===== config.mk =====
export PLATFORM = ihp-sg13g2
export DESIGN_NAME = window_load_responder
export DESIGN_NICKNAME = d
export VERILOG_FILES = /design/src/rtl/window_load_responder.sv
export SDC_FILE = /design/constraint.sdc
export NUM_CORES = 1
export LEC_CHECK = 0
export BUFFER_PORTS_ARGS = -buffer_cell sg13g2_buf_2
export CELL_PAD_IN_SITES_DETAIL_PLACEMENT = 1
export CELL_PAD_IN_SITES_GLOBAL_PLACEMENT = 1
export CORE_ASPECT_RATIO = 1.25
export CORE_MARGIN = 22
export CORE_UTILIZATION = 43
export CTS_CLUSTER_SIZE = 4
export DETAILED_ROUTE_END_ITERATION = 8
export GPL_ROUTABILITY_DRIVEN = 1
export HOLD_SLACK_MARGIN = 0.12
export PLACE_DENSITY = 0.84
export RECOVER_POWER = 25
export SYNTH_ARGS = -nofsm -noshare
export SYNTH_HDL_FRONTEND = slang
export SYNTH_SLANG_ARGS = --single-unit

===== constraint.sdc =====
create_clock -name clk -period 1.47 [get_ports clk]
set_input_delay 0.294 -clock clk [delete_from_list [all_inputs] [get_ports clk]]
set_output_delay 0.294 -clock clk [all_outputs]
set_load 0.05 [all_outputs]

===== src/rtl/window_load_responder.sv =====
// Vector-load responder: fetches WINDOW consecutive RAM words for each load request and
// returns them as one flattened vector; forwards single-word writes to the RAM while idle.
module window_load_responder #(
    parameter int DATA_W     = 16,
    parameter int ADDR_W     = 16,
    parameter int WINDOW     = 25,
    parameter int RD_LATENCY = 1
) (
    input  logic                     clk,
    input  logic                     reset,
    input  logic                     req_valid,
    input  logic [ADDR_W-1:0]        req_addr,
    output logic                     req_ready,
    output logic                     rsp_valid,
    output logic [WINDOW*DATA_W-1:0] rsp_data,
    input  logic                     rsp_ready,
    input  logic                     wr_en,
    input  logic [ADDR_W-1:0]        wr_addr,
    input  logic [DATA_W-1:0]        wr_data,
    output logic                     wr_ready,
    output logic [ADDR_W-1:0]        mem_addr,
    output logic                     mem_rd_en,
    output logic                     mem_wr_en,
    output logic [DATA_W-1:0]        mem_wdata,
    input  logic [DATA_W-1:0]        mem_rdata
);

    localparam int CNT_W = (WINDOW > 1) ? $clog2(WINDOW) : 1;
    localparam logic [CNT_W-1:0] LAST_SLOT = CNT_W'(WINDOW - 1);

    typedef enum logic [1:0] {IDLE, FETCH, DRAIN, RESP} state_e;

    state_e                          state_q, state_d;
    logic [CNT_W-1:0]                cnt_q, cnt_d;
    logic [ADDR_W-1:0]               mem_addr_q, mem_addr_d;
    logic                            mem_rd_en_q, mem_rd_en_d;
    logic                            mem_wr_en_q, mem_wr_en_d;
    logic [DATA_W-1:0]               mem_wdata_q, mem_wdata_d;
    logic [RD_LATENCY-1:0]           vld_pipe_q, vld_pipe_d;
    logic [RD_LATENCY-1:0][CNT_W-1:0] slot_pipe_q, slot_pipe_d;
    logic [WINDOW*DATA_W-1:0]        rsp_data_q, rsp_data_d;
    logic                            cap_vld;
    logic [CNT_W-1:0]                cap_slot;

    assign cap_vld  = vld_pipe_q[RD_LATENCY-1];
    assign cap_slot = slot_pipe_q[RD_LATENCY-1];

    // Each issued read carries its slot index down a pipe matching the RAM latency,
    // so capture needs no knowledge of when the read was issued.
    always_comb begin
        vld_pipe_d     = vld_pipe_q;
        slot_pipe_d    = slot_pipe_q;
        vld_pipe_d[0]  = mem_rd_en_q;
        slot_pipe_d[0] = cnt_q;
        for (int i = 1; i < RD_LATENCY; i++) begin
            vld_pipe_d[i]  = vld_pipe_q[i-1];
            slot_pipe_d[i] = slot_pipe_q[i-1];
        end
        rsp_data_d = rsp_data_q;
        if (cap_vld) begin
            rsp_data_d[cap_slot*DATA_W +: DATA_W] = mem_rdata;
        end
    end

    always_comb begin
        state_d     = state_q;
        cnt_d       = cnt_q;
        mem_addr_d  = mem_addr_q;
        mem_rd_en_d = 1'b0;
        mem_wr_en_d = 1'b0;
        mem_wdata_d = mem_wdata_q;
        req_ready   = 1'b0;
        wr_ready    = 1'b0;
        case (state_q)
            IDLE: begin
                wr_ready  = 1'b1;
                req_ready = !wr_en;
                if (wr_en) begin
                    mem_wr_en_d = 1'b1;
                    mem_addr_d  = wr_addr;
                    mem_wdata_d = wr_data;
                end else if (req_valid) begin
                    mem_rd_en_d = 1'b1;
                    mem_addr_d  = req_addr;
                    cnt_d       = '0;
                    state_d     = FETCH;
                end
            end
            FETCH: begin
                // cnt_q is the slot whose read is on the RAM port this cycle
                if (cnt_q == LAST_SLOT) begin
                    state_d = DRAIN;
                end else begin
                    mem_rd_en_d = 1'b1;
                    mem_addr_d  = mem_addr_q + ADDR_W'(1);
                    cnt_d       = cnt_q + CNT_W'(1);
                end
            end
            DRAIN: begin
                if (cap_vld && cap_slot == LAST_SLOT) begin
                    state_d = RESP;
                end
            end
            RESP: begin
                if (rsp_ready) begin
                    state_d = IDLE;
                end
            end
            default: state_d = IDLE;
        endcase
    end

    always_ff @(posedge clk) begin
        if (reset) begin
            state_q     <= IDLE;
            cnt_q       <= '0;
            mem_addr_q  <= '0;
            mem_rd_en_q <= 1'b0;
            mem_wr_en_q <= 1'b0;
            mem_wdata_q <= '0;
            vld_pipe_q  <= '0;
            slot_pipe_q <= '0;
            rsp_data_q  <= '0;
        end else begin
            state_q     <= state_d;
            cnt_q       <= cnt_d;
            mem_addr_q  <= mem_addr_d;
            mem_rd_en_q <= mem_rd_en_d;
            mem_wr_en_q <= mem_wr_en_d;
            mem_wdata_q <= mem_wdata_d;
            vld_pipe_q  <= vld_pipe_d;
            slot_pipe_q <= slot_pipe_d;
            rsp_data_q  <= rsp_data_d;
        end
    end

    assign rsp_valid = (state_q == RESP);
    assign rsp_data  = rsp_data_q;
    assign mem_addr  = mem_addr_q;
    assign mem_rd_en = mem_rd_en_q;
    assign mem_wr_en = mem_wr_en_q;
    assign mem_wdata = mem_wdata_q;

endmodule


==> metrics.md, run 1 <==
| Metric | Value |
|---|---|
| Vias in the first global route | `20,500` |
| Pleak | `2070 nW` |
| Slowest-stage cell, CP | `nor4_1` |
| Clock Sinks | `447` |
| Most area-hungry cell type in the Yosys netlist | `dfrbpq_1` |
| Die W | `306 um` |
| Vias per cell | `5.93` |
| Simple-gate share of the synthesized area | `21.9%` |
| Worst Max-Slew Pin Slew | `0.372 ns` |
| Max-fanout violation count | `1` |
| Multiplexer area fraction after synthesis | `0.789%` |
| Worst Clk Skew | `0.00957 ns` |
| Critical path, cell by cell | `nand2b_1, nor4_1, or3_1, buf_1, o21ai_1, a21oi_1` |
| Largest net degree at the start of global routing | `17` |
| P&R area growth vs syn | `40.2%` |
| Xor and xnor fraction of the mapped netlist area | `0.0395%` |
| Arrival @ worst endpoint | `1.59 ns` |
| CP peak stage delay | `0.30 ns` |
| Area occupied by multi-input gates | `0.0131 mm^2` |
| Peak VDD IR | `23.6 mV` |
| Main combinational cell family by area after synthesis | `simple AND/OR/NAND/NOR gates` |
| First-pass GRT wire length | `179 mm` |
| Core area | `0.0849 mm^2` |
| Initial Util | `43.3%` |
| Fillers | `5,549` |
| CTS tree | `done` |
| DP Wirelength | `91.5 mm` |
| Slew HR | `85.2%` |
| Critical path endpoint category | `flip-flop` |
| Total global-route track usage | `14.2%` |
| TritonRoute pass-1 iters | `5` |
| FP Rows | `86` |
| Finished Core Util | `60.8%` |
| GPL Wtd Cong | `0.629` |
| Synth unique cells | `35` |
| Via count | `19,700` |
| Pwr Density | `687 mW/mm^2` |
| H-tree depth | `4` |
| DRC viols | `0` |
| Post-synth top area share | `59.5%` |
| Final hold vios | `0` |
| Syn. warnings | `1` |
| WP buf/inv | `1` |
| RSZ-0062 raised after global routing | `no` |
| Avg Cell Area, Syn | `17.6 um^2` |
| I/O Buffers | `505` |
| Final slew viol count | `0` |
| Sequential fraction of the synthesis area | `59.5%` |
| Worst-Skew Late Latency | `0.34 ns` |
| Largest cells by area after synthesis | `dfrbpq_1, nand2_1, a21oi_1, o21ai_1, nand3b_1` |
| Fmax | `716 MHz` |
| Initial antenna violation count | `0` |
| Num CTS Buffers | `129` |
| Drt first-iter violations | `1,091` |
| Routed length per placed instance | `37.8 um` |
| Maximum clock path buffer count | `3` |
| Total power draw | `35.4 mW` |
| Hold WC Path Type | `in -> reg` |
| Top delay family on crit path | `simple AND/OR/NAND/NOR gates` |
| Setup Crit Path Kind | `reg -> reg` |
| Fin crit period | `1.40 ns` |
| Final WL | `126 mm` |
| ANT cells | `0` |
| Storage element area | `0.0219 mm^2` |
| IO Pins | `506` |
| Crit Path Max Fanout | `8` |
| GRT overflow | `0` |
| Post-Syn Area | `0.0368 mm^2` |
| Placed cells | `3,157` |
| Setup_tns | `0 ns` |
| Root buffer cell | `buf_16` |
| # setup viols final | `0` |
| Die ar. | `0.113 mm^2` |
| Post-Layout Cell Count | `3,323` |
| Share of cells above drive strength 1 | `20.2%` |
| Compound-gate portion of the synthesized area | `12.8%` |
| ANT nets after route | `0` |
| Status | `complete, but fails checks` |
| Startpoint Class | `flip-flop` |
| Reg clk slew, reported paths | `0.02 ns` |
| Flop and latch count out of synthesis | `447` |
| Synth Instances | `2,088` |
| Failing checks | `fanout limit` |
| Die height | `371 um` |
| Final worst-path cycle share | `95.0%` |
| Critical Path RT | `1.67 ns` |
| N_taps | `0` |
| Nets | `3,393` |
| Max cap viols | `0` |
## per-layer routing
layer / GRT usage [%] / vias to the layer above / wire length (um)
Metal5: 0 / - / 0
Metal4: 0.597 / 0 / 4550
Metal3: 22.8 / 603 / 57100
Metal2: 34.7 / 9713 / 64100
Metal1: - / 9379 / -
## layout make-up
class,count,share of cell area (%)
Timing Repair Buffer,858,14.3
Inverter,7,0.0774
Tie cell,447,6.29
Clock inverter,1,0.0106
Clock buffer,129,11.3
Sequential cell,447,42.5
Multi-Input combinational cell,1434,25.5
## cells by family (layout without fill, tap and decap cells)
group | after synthesis | count (layout)
simple gates | 936 | 936
compound gates | 481 | 481
flops | 447 | 447
buf+inv | 206 | 995
mux | 16 | 16
other cells | 1 | 447
xor+xnor | 1 | 1
## cells in the final DEF, fill, tap and decap left out, drive strengths merged, types with 22 or more instances in the layout
cell type,n
nand2b,22
a21oi,326
dfrbpq,447
nand2,610
nand3b,91
tiehi,447
nor3,23
nand3,66
o21ai,138
nor2,47
nor2b,24
buf,971
## path summary, 6_finish.rpt
kind	startpoint	slack [ns]	to	depth (start not counted)
setup / recovery	cnt_q[1]$_SDFFE_PP0P_	0.07	mem_addr[11]$_SDFFE_PP0P_	6
hold / removal	rsp_ready	0.20	state_q[1]$_SDFFE_PP0P_	4
setup reg to reg	cnt_q[1]$_SDFFE_PP0P_	0.07	mem_addr[11]$_SDFFE_PP0P_	6
hold reg to reg	mem_rd_en$_SDFF_PP0_	0.27	cap_vld$_SDFF_PP0_	1
## Yosys cell counts, drive strengths merged
master,number
nor2b,24
nor4,11
a221oi,4
inv,7
a21oi,326
and2,18
nand2b,22
nor3,23
nand3b,91
or2,7
and3,2
a21o,7
nand4,9
o21ai,138
nand2,610
dfrbpq,447
xnor2,1
or4,2
buf,199
or3,3
nand3,66
tiehi,1
a22oi,6
and4,1
nor2,47
mux2,16
## state kept, by name (all words and copies together) (netlist names)
| register | cells |
|---|---|
| state_q | 2 |
| mem_addr | 16 |
| cap_slot | 5 |
| mem_wr_en | 1 |
| mem_rd_en | 1 |
| rsp_data | 400 |
| mem_wdata | 16 |
| cap_vld | 1 |
| cnt_q | 5 |
## per-stage QoR
step	hold slack, ns	setup slack (ns)	cell area, um^2
6_report	0.204	0.0740	51600
2_1_floorplan	0.278	0.0640	40000
4_1_cts	0.155	-0.00233	51700
3_5_place_dp	0.267	-0.0705	45500
3_3_place_gp	0.260	-0.0639	45500
5_1_grt	0.189	0.00304	51600
## where the power goes
part,switching (mW),internal (mW)
Combinational,0.825,0.304
Sequential,0.0530,16.6
Clock,4.96,12.7
## what timing repair did
action                     in CTS  in global routing
setup endpoints to repair      28                245
hold endpoints to repair       16                  0
gates cloned                    0                  0
resized for setup               6                 40
hold buffers                   16                  0
setup buffers                   8                 12
pin swaps                       1                  5
## worst register-to-register path, stage by stage, from the launching register on
cell and delay (ns):
dfrbpq_1 0.22, nand2b_1 0.13, nor4_1 0.30, or3_1 0.21, buf_1 0.19, o21ai_1 0.11, a21oi_1 0.10
Power figures use the tool's default switching activity.
==> run 2: changes to the inputs <==
PLACE_DENSITY = 0.91   (was 0.84)
SLEW_MARGIN = 25   (was unset)
==> run 2 against run 1 <==
- the run still ends with fanout limit unresolved
- first-iteration DRC count grew 58%
- sequential share of layout area shrank 0.24 points
- cell area grew 0.56%
- non-clock buffer count grew 25
- combinational power grew 7%
- register-to-register slack lost 0.05 ns
- total power grew 1.1%
- largest cell class unchanged
==> metrics.md, run 2 (synthesis gave the netlist of run 1 again) <==
| Metric | Value |
|---|---|
| Status | `complete, but fails checks` |
| Peak VDD IR | `34.5 mV (+47%)` |
| Worst-Skew Late Latency | `0.34 ns (about the same)` |
| R2R setup slack | `0.02 ns (-0.05 ns)` |
| Maximum clock path buffer count | `3 (unchanged)` |
| Critical path, cell by cell | `buf_2, nand2b_1, buf_4, nor2_2, buf_8, nand2_1, buf_2, o21ai_1` |
| Max-fanout violation count | `1 (unchanged)` |
| Initial Util | `43.3% (unchanged)` |
| FP Rows | `86 (unchanged)` |
| Via count | `21,300 (+8.3%)` |
| Commonest cells after routing, fill and taps aside | `nand2_1, buf_1, tiehi` |
| Num CTS Buffers | `129 (unchanged)` |
| Metal4 Use GR | `0.948% (+0.35 points)` |
| Critical Path RT | `1.64 ns (-0.03 ns)` |
| Critical path endpoint category | `flip-flop` |
| N_taps | `0 (unchanged)` |
| Total global-route track usage | `15.7% (+1.5 points)` |
| Slew HR | `87.7% (+2.5 points)` |
| Final worst-path cycle share | `98.6% (+3.6 points)` |
| Comb pwr share | `3.4% (+0.2 points)` |
| Largest net degree at the start of global routing | `17 (unchanged)` |
| Placed cells | `3,160 (+0.095%)` |
| Most common cell after layout, fill and taps aside | `nand2_1` |
| Sw Share | `17.3% (+0.86 points)` |
| Die ar. | `0.113 mm^2 (unchanged)` |
| Final slew viol count | `0 (unchanged)` |
| Share of cells above drive strength 1 | `20.5% (+0.36 points)` |
| Nets | `3,418 (+0.74%)` |
| Number of flip-flops in the largest register | `400 (unchanged)` |
| Seq pwr share | `46.5% (-0.5 points)` |
| Clock Sinks | `447 (unchanged)` |
| Post-Layout Cell Count | `3,348 (+0.75%)` |
| CP peak stage delay | `0.19 ns (-0.11 ns)` |
| Hold path depth | `3 (-1)` |
| GRT overflow | `0 (unchanged)` |
| Failing checks | `fanout limit` |
| GPL Wtd Cong | `0.623 (-0.94%)` |
| Arrival @ worst endpoint | `1.62 ns (+0.03 ns)` |
| P&R area growth vs syn | `41.0%` |
| Crit Path Max Fanout | `8 (unchanged)` |
| Area occupied by multi-input gates | `0.0132 mm^2 (+0.22%)` |
| Crit path top cell by count | `buf_2` |
| Metal3 usage | `23.4% (+0.63 points)` |
| WP buf/inv | `4 (+3)` |
| TritonRoute pass-1 iters | `5 (unchanged)` |
| Fillers | `5,532 (-0.31%)` |
| Core area | `0.0849 mm^2 (unchanged)` |
| DP Wirelength | `92.0 mm (+0.58%)` |
| Hold WS | `0.186 ns (-0.0173 ns)` |
| DRC viols | `0 (unchanged)` |
| Reg-to-Reg End | `rsp_data[355]$_SDFFE_PP0P_` |
| Hold WC Path Type | `in -> reg` |
| Hold wc startpoint | `wr_data[0]` |
| Fmax | `690 MHz (-3.6%)` |
| # setup viols final | `0 (unchanged)` |
| Max cap viols | `0 (unchanged)` |
| Int Power | `29.6 mW (about the same)` |
| First-pass GRT wire length | `196 mm (+9.7%)` |
| Root buffer cell | `buf_16` |
| R2R Path Start | `cap_slot[3]$_SDFF_PP0_` |
| Initial antenna violation count | `0 (unchanged)` |
| CTS tree | `done` |
| IO Pins | `506 (unchanged)` |
| GR Layer Usage Metal2 | `40.5% (+5.8 points)` |
| Final WL | `141 mm (+12%)` |
| GRT busiest layer | `Metal2` |
| Startpoint Class | `flip-flop` |
| Routed length per placed instance | `42.1 um (+11%)` |
| Slowest-stage cell, CP | `dfrbpq_1` |
| Setup Crit Path Kind | `reg -> reg` |
| Storage element area | `0.0219 mm^2 (unchanged)` |
| ANT cells | `0 (unchanged)` |
| Worst reg-to-reg path cell count | `8 (+2)` |
| Pleak | `2050 nW (-0.99%)` |
| Vias in the first global route | `21,300 (+4.0%)` |
| Drt first-iter violations | `1,722 (+58%)` |
| Pwr Density | `691 mW/mm^2 (+0.54%)` |
| Sw power | `6.21 mW (+6.4%)` |
| Clk pwr share | `50.1% (+0.3 points)` |
| Vias per cell | `6.37 (+7.5%)` |
| Hold EP | `mem_wdata[0]$_SDFFE_PP0P_` |
| Worst Max-Slew Pin Slew | `0.309 ns (-0.0625 ns)` |
| Top delay family on crit path | `buffers and inverters` |
| Final hold vios | `0 (unchanged)` |
| Worst Clk Skew | `0.0114 ns (+0.00183 ns)` |
| ANT nets after route | `0 (unchanged)` |
| Die height | `371 um (unchanged)` |
| Reg clk slew, reported paths | `0.02 ns (about the same)` |
| Fin crit period | `1.45 ns (+0.0528 ns)` |
| H-tree depth | `4 (unchanged)` |
| I/O Buffers | `505 (unchanged)` |
| Die W | `306 um (unchanged)` |
[run 2: cell count changes in the layout (fill, tap and decap cells not counted), moves of 2 or more]
cell	previous run	this run
buf_1	455	466
buf_2	348	355
nand2_2	66	61
nor4_2	6	8
nor4_1	5	3
nand2_1	544	549
buf_8	12	14
buf_4	27	33
[run 2: layer usage]
| layer | routed length, um | up-vias |
|---|---|---|
| Metal2 | 71800 | 10700 |
| Metal4 | 9200 | 20 |
| Metal1 | - | 9418 |
| Metal3 | 59700 | 1173 |
| Metal5 | 87 | - |
[run 2: worst max-delay path by stage]
stage / startpoint / end / slack (ns) / depth (start not counted)
after detailed placement: cap_slot[3]$_SDFF_PP0_ / rsp_data[252]$_SDFFE_PP0P_ / -0.15 / 7
after global routing: mem_addr[1]$_SDFFE_PP0P_ / mem_addr[15]$_SDFFE_PP0P_ / -0.04 / 7
after global placement: cap_slot[1]$_SDFF_PP0_ / rsp_data[391]$_SDFFE_PP0P_ / -0.08 / 6
after floorplan: wr_en / req_ready / 0.06 / 3
after CTS: cap_slot[3]$_SDFF_PP0_ / rsp_data[245]$_SDFFE_PP0P_ / 0.0008 / 8
final: cap_slot[3]$_SDFF_PP0_ / rsp_data[355]$_SDFFE_PP0P_ / 0.02 / 8
[run 2: cell type report]
cell class,instances,share of cell area [%]
clock buffer,129,11.3
clock inverter,1,0.0105
timing repair buffer,883,14.8
tie,447,6.25
inverter,7,0.0770
multi-input combinational,1434,25.4
sequential,447,42.2
[run 2: through the flow]
step | util [%] | power [mW] | area (um^2) | setup TNS (ns) | worst slack (ns)
floorplan | - | 17.4 | 40000 | 0 | 0.0640
global placement | 53.7 | 17.8 | 45500 | -2.08 | -0.0791
detailed placement | 53.7 | 17.8 | 45500 | -8.17 | -0.145
CTS | 61.1 | 35.6 | 51900 | 0 | 0.000802
global route | 61.1 | 36.3 | 51900 | -0.131 | -0.0390
finish | 61.1 | 35.8 | 51900 | 0 | 0.0212
[run 2: worst min-delay path: stages]
cell	delay, ns
buf_2	0.06
nand2_1	0.04
a21oi_1	0.08
[run 2: what timing repair did]
| item | CTS | global route |
|---|---|---|
| setup buffers | 16 | 27 |
| pin swaps | 6 | 10 |
| hold endpoints to repair | 15 | 0 |
| hold buffers | 15 | 0 |
| gates resized for setup | 14 | 36 |
| endpoints found under the setup margin | 170 | 222 |
[run 2: power by group through the flow]
stage | Combinational, mW | Clock (mW) | Sequential, mW
6_report | 1.21 | 17.9 | 16.7
5_1_grt | 1.29 | 18.4 | 16.7
4_1_cts | 1.11 | 17.8 | 16.7
3_5_place_dp | 1.06 | 0 | 16.8
3_3_place_gp | 1.03 | 0 | 16.8
2_1_floorplan | 0.510 | 0 | 16.9
==> run 3: changes to the inputs <==
==> constraint.sdc (replaced) <==
create_clock -name clk -period 1.47 [get_ports clk]
set_input_delay 0.294 -clock clk [delete_from_list [all_inputs] [get_ports clk]]
set_output_delay 0.294 -clock clk [all_outputs]
set_load 0.02 [all_outputs]
==> run 3 against run 2 <==
- the run still ends with fanout limit unresolved
- clock power barely moved
- critical path depth shrank 2
- total power shrank 0.16%
- sequential power is essentially flat
- routed wire length up 2.7%
- non-clock buffer count down 13
- fmax grew 0.71%
- final cell count fell by 0.39%
- clock skew is 0.0024 ns lower
- first-iteration DRC count up 4.1%
- combinational power decreased by 7%
- via count grew 1.4%
- largest cell class unchanged
==> metrics.md, run 3 (synthesis gave the netlist of run 1 again) <==
| Metric | Value |
|---|---|
| Reg-to-Reg End | `rsp_data[54]$_SDFFE_PP0P_` |
| Startpoint Class | `flip-flop` |
| Hold WS | `0.227 ns (+0.0411 ns)` |
| Top delay family on crit path | `simple AND/OR/NAND/NOR gates` |
| Status | `complete, but fails checks` |
| GPL Wtd Cong | `0.627 (+0.66%)` |
| Crit path capture | `rsp_data[54]$_SDFFE_PP0P_` |
| CP startpoint | `cap_vld$_SDFF_PP0_` |
| Slew HR | `87.7% (about the same)` |
| Core area | `0.0849 mm^2 (unchanged)` |
| Nets | `3,405 (-0.38%)` |
| Pwr Density | `691 mW/mm^2 (about the same)` |
| Critical path, cell by cell | `nand2_2, or2_1, nor2_2, buf_8, nand2_1, a21oi_1` |
| I/O Buffers | `505 (unchanged)` |
| CTS tree | `done` |
| Max cap viols | `0 (unchanged)` |
| Top Metal Used | `Metal5` |
| Routed length per placed instance | `43.4 um (+3.1%)` |
| Initial antenna violation count | `1 (+1)` |
| ANT nets after route | `0 (unchanged)` |
| Drt first-iter violations | `1,792 (+4.1%)` |
| Die W | `306 um (unchanged)` |
| Worst path depth | `6 (-2)` |
| DRC viols | `0 (unchanged)` |
| Initial Util | `43.3% (unchanged)` |
| DR WL Metal3 | `59.8 mm (+0.16%)` |
| Worst Clk Skew | `0.00897 ns (-0.00244 ns)` |
| Worst-Skew Late Latency | `0.34 ns (about the same)` |
| DP Wirelength | `94.2 mm (+2.4%)` |
| Critical path endpoint category | `flip-flop` |
| Vias in the first global route | `21,300 (-0.14%)` |
| ANT cells | `0 (unchanged)` |
| Worst reg-to-reg path cell count | `6 (-2)` |
| R2R setup slack | `0.03 ns (about the same)` |
| CP peak stage delay | `0.28 ns (+0.09 ns)` |
| Arrival @ worst endpoint | `1.63 ns (about the same)` |
| Most common cell after layout, fill and taps aside | `nand2_1` |
| TritonRoute pass-1 iters | `5 (unchanged)` |
| P&R area growth vs syn | `40.7%` |
| Setup Crit Path Kind | `reg -> reg` |
| Reg clk slew, reported paths | `0.02 ns (about the same)` |
| Design area | `0.0518 mm^2 (-0.20%)` |
| Placement Setup Slack | `-0.122 ns (+0.0227 ns)` |
| Crit Path Max Fanout | `8 (unchanged)` |
| Hold WC Path Type | `in -> reg` |
| Worst Max-Slew Pin Slew | `0.308 ns (-0.00136 ns)` |
| Final worst-path cycle share | `97.9% (-0.70 points)` |
| Largest net degree at the start of global routing | `17 (unchanged)` |
| Via count | `21,600 (+1.4%)` |
| FP Rows | `86 (unchanged)` |
| Commonest cells after routing, fill and taps aside | `nand2_1, tiehi, dfrbpq_1, buf_1, buf_2` |
| Metal4 routed WL | `11.5 mm (+25%)` |
| Die ar. | `0.113 mm^2 (unchanged)` |
| Max-fanout violation count | `1 (unchanged)` |
| # setup viols final | `0 (unchanged)` |
| Final slew viol count | `0 (unchanged)` |
| Fmax | `695 MHz (+0.71%)` |
| First-pass GRT wire length | `202 mm (+2.6%)` |
| Setup_tns | `0 ns (unchanged)` |
| RSZ-0062 raised after global routing | `yes` |
| Failing checks | `fanout limit` |
| Die height | `371 um (unchanged)` |
| Share of cells above drive strength 1 | `20.7% (+0.17 points)` |
| Number of flip-flops in the largest register | `400 (unchanged)` |
| H-tree depth | `4 (unchanged)` |
| Clock Sinks | `447 (unchanged)` |
| IO Pins | `506 (unchanged)` |
| DP Area | `0.0456 mm^2 (about the same)` |
| Peak VDD IR | `14.6 mV (-58%)` |
| Setup ws final | `0.0315 ns (+0.0102 ns)` |
| Final WL | `145 mm (+2.7%)` |
| N_taps | `0 (unchanged)` |
| Vias per cell | `6.48 (+1.8%)` |
| WP buf/inv | `1 (-3)` |
| GRT overflow | `0 (unchanged)` |
| Metal2 WL | `73.3 mm (+2.0%)` |
| Pleak | `2070 nW (+0.99%)` |
| R2R Path Start | `cap_vld$_SDFF_PP0_` |
| Total global-route track usage | `16.3% (+0.52 points)` |
| Slowest-stage cell, CP | `dfrbpq_1` |
| Critical Path RT | `1.67 ns (+0.03 ns)` |
| Num CTS Buffers | `129 (unchanged)` |
| Root buffer cell | `buf_16` |
| Fin crit period | `1.44 ns (-0.0102 ns)` |
| Final hold vios | `0 (unchanged)` |
| Finished Core Util | `61.0% (-0.12 points)` |
| Maximum clock path buffer count | `3 (unchanged)` |
-- run 3: changes by cell type in the layout (fill, tap and decap cells not counted), sizes merged --
cell | previous run | this run
buf | 997 | 983
dlygate4sd3 | 15 | 16
-- run 3: how the worst min path moves through the flow --
stage	start	cells past startpoint	slack, ns	to
final	rsp_ready	4	0.23	state_q[1]$_SDFFE_PP0P_
after global routing	rsp_ready	4	0.18	state_q[1]$_SDFFE_PP0P_
after CTS	rsp_ready	4	0.18	state_q[1]$_SDFFE_PP0P_
after detailed placement	mem_rd_en$_SDFF_PP0_	1	0.28	cap_vld$_SDFF_PP0_
after global placement	rsp_data[320]$_SDFFE_PP0P_	2	0.28	rsp_data[320]$_SDFFE_PP0P_
after floorplan	cnt_q[4]$_SDFFE_PP0P_	1	0.28	cap_slot[4]$_SDFF_PP0_
-- run 3: per-layer routing --
layer | vias to the layer above | track usage, %
Metal5 | - | 0
Metal4 | 15 | 2.06
Metal3 | 1225 | 23.5
Metal2 | 11000 | 41.6
Metal1 | 9405 | -
-- run 3: what timing repair did --
item / 4_1_cts / 5_1_grt
setup buffers: 15 / 14
hold buffers: 16 / 0
pin swaps: 6 / 10
endpoints found under the setup margin: 187 / 201
hold endpoints to repair: 16 / 0
gates resized for setup: 14 / 32
-- run 3: worst reg2reg max path, delay by kind of cell, from the launching register on --
kind                   cells  stage delay (ns)
DFF                        1             0.28
AOI/OAI and AO/OA          1             0.13
and+or+nand+nor            4             0.71
buffers and inverters      1             0.17
-- run 3: final cells by class --
type	instances	area (um^2)
fillers	5489	33100
flip-flops and latches	447	21900
multi-input cells	1434	13100
repair buffers	870	7580
clock buffers	129	5850
tie cells	447	3240
inverters	7	38.1
clock inverters	1	5.44
-- run 3: per-stage QoR --
step                      cells  power [mW]
after global routing       3335        36.3
after CTS                  3321        35.5
final                      3335        35.8
after floorplan            2534        17.3
after detailed placement   3160        17.7
after global placement     3160        17.7
-- run 3: report_power, final --
| group | internal [mW] | switching [mW] | total (mW) |
|---|---|---|---|
| Combinational | 0.320 | 0.801 | 1.12 |
| Sequential | 16.6 | 0.0588 | 16.7 |
| Clock | 12.7 | 5.29 | 18.0 |
